--- config.mk ---
export PLATFORM = asap7
export DESIGN_NAME = tt_um_fa_tester
export DESIGN_NICKNAME = d
export VERILOG_FILES = /design/src/rtl/tt_um_fa_tester.sv
export SDC_FILE = /design/constraint.sdc
export NUM_CORES = 1
export LEC_CHECK = 0
export ABC_AREA = 1
export BUFFER_PORTS_ARGS = -buffer_cell BUFx2_ASAP7_75t_R
export CAP_MARGIN = 20
export CORE_MARGIN = 0.5
export CORE_UTILIZATION = 45
export CORNER = TC
export DETAILED_ROUTE_END_ITERATION = 8
export PLACE_DENSITY = 0.65
export SYNTH_ARGS = -nofsm -noshare
export SYNTH_HDL_FRONTEND = slang
export SYNTH_SLANG_ARGS = --single-unit
export TNS_END_PERCENT = 5
--- constraint.sdc ---
# times in ps, capacitances in fF
create_clock -name clk -period 640 [get_ports clk]
set_clock_uncertainty 10 [all_clocks]
set_input_delay 128 -clock clk [delete_from_list [all_inputs] [get_ports clk]]
set_output_delay 128 -clock clk [all_outputs]
set_load 2 [all_outputs]
--- src/rtl/tt_um_fa_tester.sv ---
// Stimulus/checker for an external 1-bit full adder: walks all eight {cin,b,a}
// vectors on uio, waits a programmable settle time, and scores the sum/cout return.
module tt_um_fa_tester (
    input  logic       clk,
    input  logic       rst_n,
    input  logic       ena,
    input  logic [7:0] ui_in,
    output logic [7:0] uo_out,
    input  logic [7:0] uio_in,
    output logic [7:0] uio_out,
    output logic [7:0] uio_oe
);

    typedef enum logic [1:0] {
        ST_IDLE,
        ST_WAIT,
        ST_DONE
    } state_t;

    state_t     state;
    logic [2:0] vec;
    logic [3:0] wcnt;
    logic [3:0] s_lat;
    logic       loop_lat;
    logic [3:0] err_cnt;
    logic [2:0] first_fail;
    logic       fseen;
    logic       run_done;

    logic       start;
    logic [3:0] settle;
    logic [1:0] expected;
    logic [1:0] returned;
    logic       busy;
    logic       done;
    logic       pass;
    logic       fail;
    logic       unused_bits;

    assign start    = ui_in[0];
    assign settle   = ui_in[4:1];
    assign returned = uio_in[4:3];
    assign expected = {1'b0, vec[0]} + {1'b0, vec[1]} + {1'b0, vec[2]};

    assign unused_bits = &{1'b0, ui_in[7:6], uio_in[7:5], uio_in[2:0]};

    // The external DUT is sampled raw on the last edge of each vector's window,
    // so the error update and the move to the next vector share that edge.
    always_ff @(posedge clk or negedge rst_n) begin
        if (!rst_n) begin
            state      <= ST_IDLE;
            vec        <= 3'd0;
            wcnt       <= 4'd0;
            s_lat      <= 4'd0;
            loop_lat   <= 1'b0;
            err_cnt    <= 4'd0;
            first_fail <= 3'd0;
            fseen      <= 1'b0;
            run_done   <= 1'b0;
        end else if (ena) begin
            case (state)
                ST_IDLE: begin
                    if (start) begin
                        state      <= ST_WAIT;
                        vec        <= 3'd0;
                        wcnt       <= settle;
                        s_lat      <= settle;
                        loop_lat   <= ui_in[5];
                        err_cnt    <= 4'd0;
                        first_fail <= 3'd0;
                        fseen      <= 1'b0;
                    end
                end
                ST_WAIT: begin
                    if (wcnt != 4'd0) begin
                        wcnt <= wcnt - 4'd1;
                    end else begin
                        if (returned != expected) begin
                            if (err_cnt != 4'hF)
                                err_cnt <= err_cnt + 4'd1;
                            if (!fseen) begin
                                first_fail <= vec;
                                fseen      <= 1'b1;
                            end
                        end
                        if (vec != 3'd7) begin
                            vec  <= vec + 3'd1;
                            wcnt <= s_lat;
                        end else begin
                            state    <= ST_DONE;
                            run_done <= 1'b1;
                        end
                    end
                end
                ST_DONE: begin
                    // Loop mode keeps E/F/fseen so errors accumulate across passes.
                    if (loop_lat) begin
                        state <= ST_WAIT;
                        vec   <= 3'd0;
                        wcnt  <= s_lat;
                    end else if (!start) begin
                        state <= ST_IDLE;
                    end
                end
                default: state <= ST_IDLE;
            endcase
        end
    end

    assign busy = (state == ST_WAIT);
    assign done = (state == ST_DONE) || ((state == ST_IDLE) && run_done);
    assign pass = done && (err_cnt == 4'd0);
    assign fail = done && (err_cnt != 4'd0);

    assign uo_out  = {err_cnt, fail, pass, done, busy};
    assign uio_out = {first_fail, 2'b00, (busy ? vec : 3'd0)};
    assign uio_oe  = 8'hE7;

endmodule

--- asap7_excerpts/config.mk ---
# From asap7/config.mk (excerpt)
# The design's config.mk overrides what is set with ?=.
export DONT_USE_CELLS          = *x1p*_ASAP7* *xp*_ASAP7*
export DONT_USE_CELLS          += SDF* ICG*
export PLACE_DENSITY ?= 0.60
export MIN_ROUTING_LAYER       ?= M2
export MIN_CLK_ROUTING_LAYER   ?= M4
export MAX_ROUTING_LAYER       ?= M7
--- asap7_excerpts/tech.lef ---
# From asap7/lef/asap7_tech_1x_201209.lef (excerpt)
LAYER M1
  TYPE ROUTING ;
  DIRECTION VERTICAL ;
  PITCH 0.036 ;
  WIDTH 0.018 ;
END M1
LAYER M2
  TYPE ROUTING ;
  DIRECTION HORIZONTAL ;
  WIDTH 0.018 ;
  PITCH 0.045 0.036 ;
END M2
LAYER M3
  TYPE ROUTING ;
  DIRECTION VERTICAL ;
  PITCH 0.036 ;
  WIDTH 0.018 ;
END M3
LAYER M4
  TYPE ROUTING ;
  DIRECTION HORIZONTAL ;
  PITCH 0.048 ;
  WIDTH 0.024 ;
END M4
LAYER M5
  TYPE ROUTING ;
  DIRECTION VERTICAL ;
  PITCH 0.048 ;
  WIDTH 0.024 ;
END M5
LAYER M6
  TYPE ROUTING ;
  DIRECTION HORIZONTAL ;
  PITCH 0.064 ;
  WIDTH 0.032 ;
END M6
LAYER M7
  TYPE ROUTING ;
  DIRECTION VERTICAL ;
  PITCH 0.064 ;
  WIDTH 0.032 ;
  TYPE ROUTING ;
  DIRECTION VERTICAL ;
END M7
# From asap7/lef/asap7sc7p5t_28_R_1x_220121a.lef (excerpt)
SITE asap7sc7p5t
  CLASS CORE ;
  SIZE 0.054 BY 0.270 ;
END asap7sc7p5t
--- asap7_excerpts/setRC.tcl ---
# From asap7/setRC.tcl (excerpt)
# Resistance in kohm and capacitance in fF, per um of wire. Final timing uses extracted values instead.
set_layer_rc -layer M2 -resistance 4.62311E-02 -capacitance 1.84542E-01
set_layer_rc -layer M3 -resistance 3.63251E-02 -capacitance 1.53955E-01
set_layer_rc -layer M4 -resistance 2.03083E-02 -capacitance 1.89434E-01
set_layer_rc -layer M5 -resistance 1.93005E-02 -capacitance 1.71593E-01
set_layer_rc -layer M6 -resistance 1.18619E-02 -capacitance 1.76146E-01
set_layer_rc -layer M7 -resistance 1.25311E-02 -capacitance 1.47030E-01
set_wire_rc -signal -resistance 3.23151E-02 -capacitance 1.73323E-01
set_wire_rc -clock -resistance 5.13971E-02 -capacitance 1.44549E-01
--- asap7_excerpts/cells.lib ---
/* Excerpt of the cell library that the flow read, with its values unchanged. Cells: for some kinds
   of gate, the type with the most instances after synthesis. It also covers part of the worst setup
   path after synthesis. Delay tables are given for some arcs of that path, cut to the rows and
   columns near its slews and loads. Units and nominal conditions, the same in each file, are given
   once. Everything else is left out. */
/* asap7/lib/NLDM/asap7sc7p5t_INVBUF_RVT_TT_nldm_220122.lib.gz */
library (asap7sc7p5t_INVBUF_RVT_TT_nldm_211120) {
  delay_model : table_lookup;
  capacitive_load_unit (1,ff);
  leakage_power_unit : "1pW";
  time_unit : "1ps";
  voltage_unit : "1V";
  nom_temperature : 25;
  nom_voltage : 0.7;
  operating_conditions (PVT_0P7V_25C) {
    process : 1;
    temperature : 25;
    voltage : 0.7;
  }
  lu_table_template (delay_template_7x7_x1) {
    variable_1 : input_net_transition;
    variable_2 : total_output_net_capacitance;
  }
  cell (BUFx2_ASAP7_75t_R) {
    area : 0.0729;
    pin (Y) {
      direction : output;
      function : "A";
      max_capacitance : 92.16;
      timing () {
        related_pin : "A";
        timing_sense : positive_unate;
        timing_type : combinational;
        cell_rise (delay_template_7x7_x1) {
          index_1 ("10, 20, 40");
          index_2 ("1.44, 2.88, 5.76");
          values ( \
            "18.9382, 22.2233, 28.3809", \
            "22.2077, 25.515, 31.5351", \
            "27.6291, 31.04, 37.1229" \
          );
        }
      }
    }
    pin (A) {
      direction : input;
      capacitance : 0.534279;
    }
  }
  cell (INVx1_ASAP7_75t_R) {
    area : 0.04374;
    leakage_power () {
      value : 51.1588;
    }
    pin (Y) {
      direction : output;
      function : "!A";
      max_capacitance : 46.08;
    }
    pin (A) {
      direction : input;
      capacitance : 0.619928;
    }
  }
}
/* asap7/lib/NLDM/asap7sc7p5t_OA_RVT_TT_nldm_211120.lib.gz */
library (asap7sc7p5t_OA_RVT_TT_nldm_211120) {
  cell (OAI21x1_ASAP7_75t_R) {
    area : 0.11664;
    leakage_power () {
      value : 140.085;
    }
    pin (Y) {
      direction : output;
      function : "(!A1 * !A2) + (!B)";
      max_capacitance : 46.08;
    }
    pin (A1) {
      direction : input;
      capacitance : 1.1124;
    }
    pin (A2) {
      direction : input;
      capacitance : 0.952497;
    }
    pin (B) {
      direction : input;
      capacitance : 1.25069;
    }
  }
}
/* asap7/lib/NLDM/asap7sc7p5t_SEQ_RVT_TT_nldm_220123.lib */
library (asap7sc7p5t_SEQ_RVT_TT_nldm_220123) {
  lu_table_template (delay_template_7x7) {
    variable_1 : input_net_transition;
    variable_2 : total_output_net_capacitance;
  }
  cell (DFFASRHQNx1_ASAP7_75t_R) {
    area : 0.37908;
    leakage_power () {
      value : 288.555;
    }
    pin (QN) {
      direction : output;
      function : "IQN";
      max_capacitance : 46.08;
      timing () {
        related_pin : "CLK";
        timing_sense : non_unate;
        timing_type : rising_edge;
        cell_fall (delay_template_7x7) {
          index_1 ("5, 10");
          index_2 ("5.76, 11.52");
          values ( \
            "80.6453, 102.26", \
            "82.3745, 103.994" \
          );
        }
      }
    }
    pin (CLK) {
      direction : input;
      capacitance : 0.462899;
    }
    pin (D) {
      direction : input;
      capacitance : 0.561679;
    }
    pin (RESETN) {
      direction : input;
      capacitance : 0.73979;
    }
    pin (SETN) {
      direction : input;
      capacitance : 1.07945;
    }
    ff (IQN,IQNN) {
      clear : "!SETN";
      clocked_on : "CLK";
      next_state : "!D";
      preset : "!RESETN";
    }
  }
}
/* asap7/lib/NLDM/asap7sc7p5t_SIMPLE_RVT_TT_nldm_211120.lib.gz */
library (asap7sc7p5t_SIMPLE_RVT_TT_nldm_211120) {
  lu_table_template (delay_template_7x7_x1) {
    variable_1 : input_net_transition;
    variable_2 : total_output_net_capacitance;
  }
  cell (AND4x1_ASAP7_75t_R) {
    area : 0.10206;
    pin (Y) {
      direction : output;
      function : "(A * B * C * D)";
      max_capacitance : 46.08;
      timing () {
        related_pin : "A";
        timing_sense : positive_unate;
        timing_type : combinational;
        cell_rise (delay_template_7x7_x1) {
          index_1 ("20, 40, 80");
          index_2 ("0.72, 1.44");
          values ( \
            "30.1695, 34.3027", \
            "35.3455, 39.5415", \
            "42.5399, 46.7576" \
          );
        }
      }
    }
    pin (A) {
      direction : input;
      capacitance : 0.59462;
    }
    pin (B) {
      direction : input;
      capacitance : 0.552521;
    }
    pin (C) {
      direction : input;
      capacitance : 0.549304;
    }
    pin (D) {
      direction : input;
      capacitance : 0.567779;
    }
  }
  cell (NAND2x1_ASAP7_75t_R) {
    area : 0.08748;
    leakage_power () {
      value : 91.2355;
    }
    pin (Y) {
      direction : output;
      function : "(!A) + (!B)";
      max_capacitance : 46.08;
    }
    pin (A) {
      direction : input;
      capacitance : 0.990183;
    }
    pin (B) {
      direction : input;
      capacitance : 0.990331;
    }
  }
  cell (NAND2x2_ASAP7_75t_R) {
    area : 0.1458;
    pin (Y) {
      direction : output;
      function : "(!A) + (!B)";
      max_capacitance : 92.16;
      timing () {
        related_pin : "B";
        timing_sense : negative_unate;
        timing_type : combinational;
        cell_fall (delay_template_7x7_x1) {
          index_1 ("20, 40");
          index_2 ("5.76, 11.52");
          values ( \
            "17.8812, 26.0806", \
            "23.338, 32.9277" \
          );
        }
      }
    }
    pin (A) {
      direction : input;
      capacitance : 1.92205;
    }
    pin (B) {
      direction : input;
      capacitance : 2.03952;
    }
  }
  cell (NOR2x1_ASAP7_75t_R) {
    area : 0.08748;
    leakage_power () {
      value : 82.0628;
    }
    pin (Y) {
      direction : output;
      function : "(!A * !B)";
      max_capacitance : 46.08;
    }
    pin (A) {
      direction : input;
      capacitance : 1.00136;
    }
    pin (B) {
      direction : input;
      capacitance : 1.01718;
    }
  }
}
# Cells and area after synthesis, for the excerpt's cell types
[synth_cells_by_type] lib_cell="OAI21x1" n=26 area_um2=3.033
[synth_cells_by_type] lib_cell="INVx1" n=24 area_um2=1.050
[synth_cells_by_type] lib_cell="DFFASRHQNx1" n=23 area_um2=8.719
[synth_cells_by_type] lib_cell="NOR2x1" n=22 area_um2=1.925
[synth_cells_by_type] lib_cell="NAND2x1" n=19 area_um2=1.662
[synth_cells_by_type] lib_cell="BUFx2" n=15 area_um2=1.094
[synth_cells_by_type] lib_cell="NAND2x2" n=8 area_um2=1.166
[synth_cells_by_type] lib_cell="AND4x1" n=1 area_um2=0.102
[synth_cells_by_type] lib_cell="types not in the excerpt (25)" n=67 area_um2=7.494
[synth_cells_by_type] lib_cell="total" n=205 area_um2=26.244

# Slew, load and delay along the worst setup path after synthesis
# OpenSTA, ideal clock, no wires.
[synth_path_start] path_kind="register to output" launch_clock_arrival_ps=0.0
[synth_arcs] lib_cell="DFFASRHQNx1" pins="CLK->QN" edge_in_out="rise->fall" input_slew_ps=0.0 output_load_fF=7.37 arc_delay_ps=85.0 t_out_ps=85.0
[synth_arcs] lib_cell="INVx6" pins="A->Y" edge_in_out="fall->rise" input_slew_ps=66.3 output_load_fF=8.95 arc_delay_ps=25.2 t_out_ps=110.2
[synth_arcs] lib_cell="NAND2x2" pins="B->Y" edge_in_out="rise->fall" input_slew_ps=29.4 output_load_fF=6.47 arc_delay_ps=21.5 t_out_ps=131.7
[synth_arcs] lib_cell="OAI21x1" pins="B->Y" edge_in_out="fall->rise" input_slew_ps=27.5 output_load_fF=1.61 arc_delay_ps=14.4 t_out_ps=146.1
[synth_arcs] lib_cell="AND4x1" pins="A->Y" edge_in_out="rise->rise" input_slew_ps=27.2 output_load_fF=0.53 arc_delay_ps=31.0 t_out_ps=177.0
[synth_arcs] lib_cell="BUFx2" pins="A->Y" edge_in_out="rise->rise" input_slew_ps=13.8 output_load_fF=2.00 arc_delay_ps=21.4 t_out_ps=198.5
[synth_capture] arrival_ps=198.5 required_time_ps=502.0 path_slack_ps=303.5

==> impl_metrics.env <==
export IMPL_grt_usage_pct=7.546
export IMPL_tns_ps=0
export IMPL_ys_types=33
export IMPL_cts_tree="built"
export IMPL_fillers=354
export IMPL_r2r_end="wcnt[3]"
export IMPL_cts_buffers=3
export IMPL_synth_warning_count=1
export IMPL_final_cell_area_um2=29.95
export IMPL_drtAntennaViolNets=0
export IMPL_hold_viol=0
export IMPL_syn_avg_cell_area_um2=0.1280
export IMPL_fin_crit_sh_pct=67.87
export IMPL_min_period_ps=434.4
export IMPL_synthTopCellsByArea="DFFASRHQNx1 (33%), OAI21x1 (12%), NOR2x1 (7.3%), NAND2x1 (6.3%), AO21x1 (5.0%)"
export IMPL_setup_viol=0
export IMPL_utilization_pct=52.40
export IMPL_cp_required_ps=502
export IMPL_min_path_type="register to register"
export IMPL_reg2reg_depth=8
export IMPL_critical_path_class="register to output pin"
export IMPL_path_clk_slew_ps=42
export IMPL_clock_sinks=23
export IMPL_final_nets=268
export IMPL_hold_path_startpoint="fseen"
export IMPL_setup_worst_path_start_class="register"
export IMPL_hold_path_endpoint="fseen"
export IMPL_clock_root_buffer="BUFx2"
export IMPL_die_height_um=8.636
export IMPL_grt_pass1_wl_um=729
export IMPL_relSlewSlack_pct=60.48
export IMPL_ys_seq_area_share_pct=33.22
export IMPL_grt_ovfl_total=0
export IMPL_n_antenna_cell=0
export IMPL_wl_per_cell_um=1.403
export IMPL_clock_path_buffers=2
export IMPL_grt_start_max_net_pins=24
export IMPL_ff2ff_setup_slack_ps=287
export IMPL_post_synth_top_count_cell="OAI21x1"
export IMPL_synth_top_cell_area_share_pct=33.22
export IMPL_synth_top_area_cell="DFFASRHQNx1"
export IMPL_place_area_um2=29.66
export IMPL_drive_gt1_share_pct=23.08
export IMPL_initialDrtViolationCount=23
export IMPL_p_leak_nw=18.58
export IMPL_die_x_um=8.636
export IMPL_grt_setup_unrepaired="false"
export IMPL_async_reset_ff_share_pct=100.0
export IMPL_synth_area_um2=26.24
export IMPL_p_per_area_nw_per_um2=10060
export IMPL_area_growth_pct=14.11
export IMPL_rows=28
export IMPL_via_per_inst=5.785
export IMPL_place_congestion=0.4975
export IMPL_maxCapViolations=0
export IMPL_worst_pin_slew_ps=126.5
export IMPL_status="finished, final reports clean"
export IMPL_endpoint_kind="output pin"
export IMPL_routed_wl_um=425
export IMPL_r2r_start="state[0]"
export IMPL_post_route_drc_count=0
export IMPL_ir_drop_mv=1.581
export IMPL_fmax_ghz=2.302
export IMPL_initial_core_util_pct=45.92
export IMPL_synth_flop_cell="DFFASRHQNx1"
export IMPL_grt_pass1_vias=1691
export IMPL_ioPinCount=43
export IMPL_synth_seq_cells=23
export IMPL_crit_fanout=15
export IMPL_core_um2=57.15
export IMPL_post_cts_setup_buffers=0
export IMPL_vias=1753
export IMPL_die_area_um2=74.58
export IMPL_synthTopCellsByCount="OAI21x1 (26), INVx1 (24), DFFASRHQNx1 (23), NOR2x1 (22), NAND2x1 (19)"
export IMPL_min_path_cells=1
export IMPL_syn_inst=205
export IMPL_cts_resized=0
export IMPL_dr_pass1_iters=2
export IMPL_dp_hpwl_um=337.3
export IMPL_io_buffers=24
export IMPL_report_final_slew_viol_count=0
export IMPL_crit_arrival_ps=296
export IMPL_clock_latency_ps=51
export IMPL_h_tree_depth=1
export IMPL_cts_hold_buf=0
[placed cells by master (no fill, tap or decap), types with 2 or more instances in the layout]
cell type / n
AND2x2: 3
AO21x1: 15
AOI21x1: 8
BUFx2: 28
DFFASRHQNx1: 23
INVx1: 24
INVx2: 4
NAND2x1: 19
NAND2x2: 8
NAND3x1: 8
NOR2x1: 22
NOR2x2: 2
NOR3x1: 2
OA21x2: 4
OAI21x1: 26
OR3x1: 5
TIEHIx1: 29
TIELOx1: 4
[cells by family (layout without fill, tap and decap cells)]
kind of cell / Yosys count / after routing / share of synthesized area (%)
AND/OR/NAND/NOR: 73 / 73 / 30.17
AO/OA/AOI/OAI: 56 / 56 / 23.28
flip-flops: 23 / 23 / 33.22
XOR/XNOR: 2 / 2 / 1.222
adder cells (fa/ha/maj): 1 / 1 / 0.7778
other: 2 / 33 / 0.3333
buffers and inverters: 48 / 59 / 11.00
[layout make-up]
cell class	count	area [µm²]	area share, %
Multi-Input combinational cell	132	14.55	48.59
Sequential cell	23	8.719	29.11
Timing Repair Buffer	24	1.750	5.842
Tap cell	56	1.633	5.453
Inverter	31	1.560	5.209
Tie cell	33	1.443	4.820
Clock buffer	4	0.2916	0.9737
[per-layer routing]
metal | track usage (%) | wire [µm] | up-vias | part of all wire (%)
M7 | 0 | 0 | - | 0
M6 | 0 | 0 | 0 | 0
M5 | 3.252 | 18 | 0 | 4.2
M4 | 1.584 | 21 | 25 | 4.9
M3 | 14.39 | 209 | 63 | 49
M2 | 17.66 | 175 | 976 | 41
M1 | - | - | 689 | -
[worst max path at each step]
stage | cells after the start | end | startpoint | slack, ps
2_1_floorplan | 5 | uo_out[2] | state[1] | 304
3_3_place_gp | 4 | uo_out[3] | state[0] | 269
3_5_place_dp | 4 | uo_out[3] | state[0] | 267
4_1_cts | 4 | uo_out[3] | state[0] | 204
5_1_grt | 4 | uio_out[2] | state[0] | 193
6_report | 4 | uio_out[2] | state[0] | 206
[critical path: stages (launching register included)]
cell	delay (ps)
DFFASRHQNx1	118
INVx4	22
NAND2x2	44
NOR2x1	27
BUFx2	28
[where the power goes]
group | leakage, nW | internal [mW] | switching [mW]
logic | 14.5 | 0.0741 | 0.119
registers | 3.83 | 0.0623 | 0.0260
clock network | 0.273 | 0.00640 | 0.0136
total | 18.6 | 0.143 | 0.158
[stage by stage]
step	hold slack (ps)	total power [mW]	setup slack, ps	std cells
3_5_place_dp	48.78	0.2844	267.2	299
4_1_cts	47.00	0.3037	204.4	303
5_1_grt	49.14	0.3149	192.9	303
2_1_floorplan	46.02	0.2648	303.5	236
3_3_place_gp	47.32	0.2834	269.3	299
6_report	46.72	0.3013	205.6	303
[registers in the layout, summed over array words and instances, names as in the netlist]
| signal | count |
|---|---|
| wcnt | 4 |
| vec | 3 |
| state | 2 |
| first_fail | 3 |
| loop_lat | 1 |
| fseen | 1 |
| run_done | 1 |
| err_cnt | 4 |
| s_lat | 4 |
(Power assumes the default switching activity.)
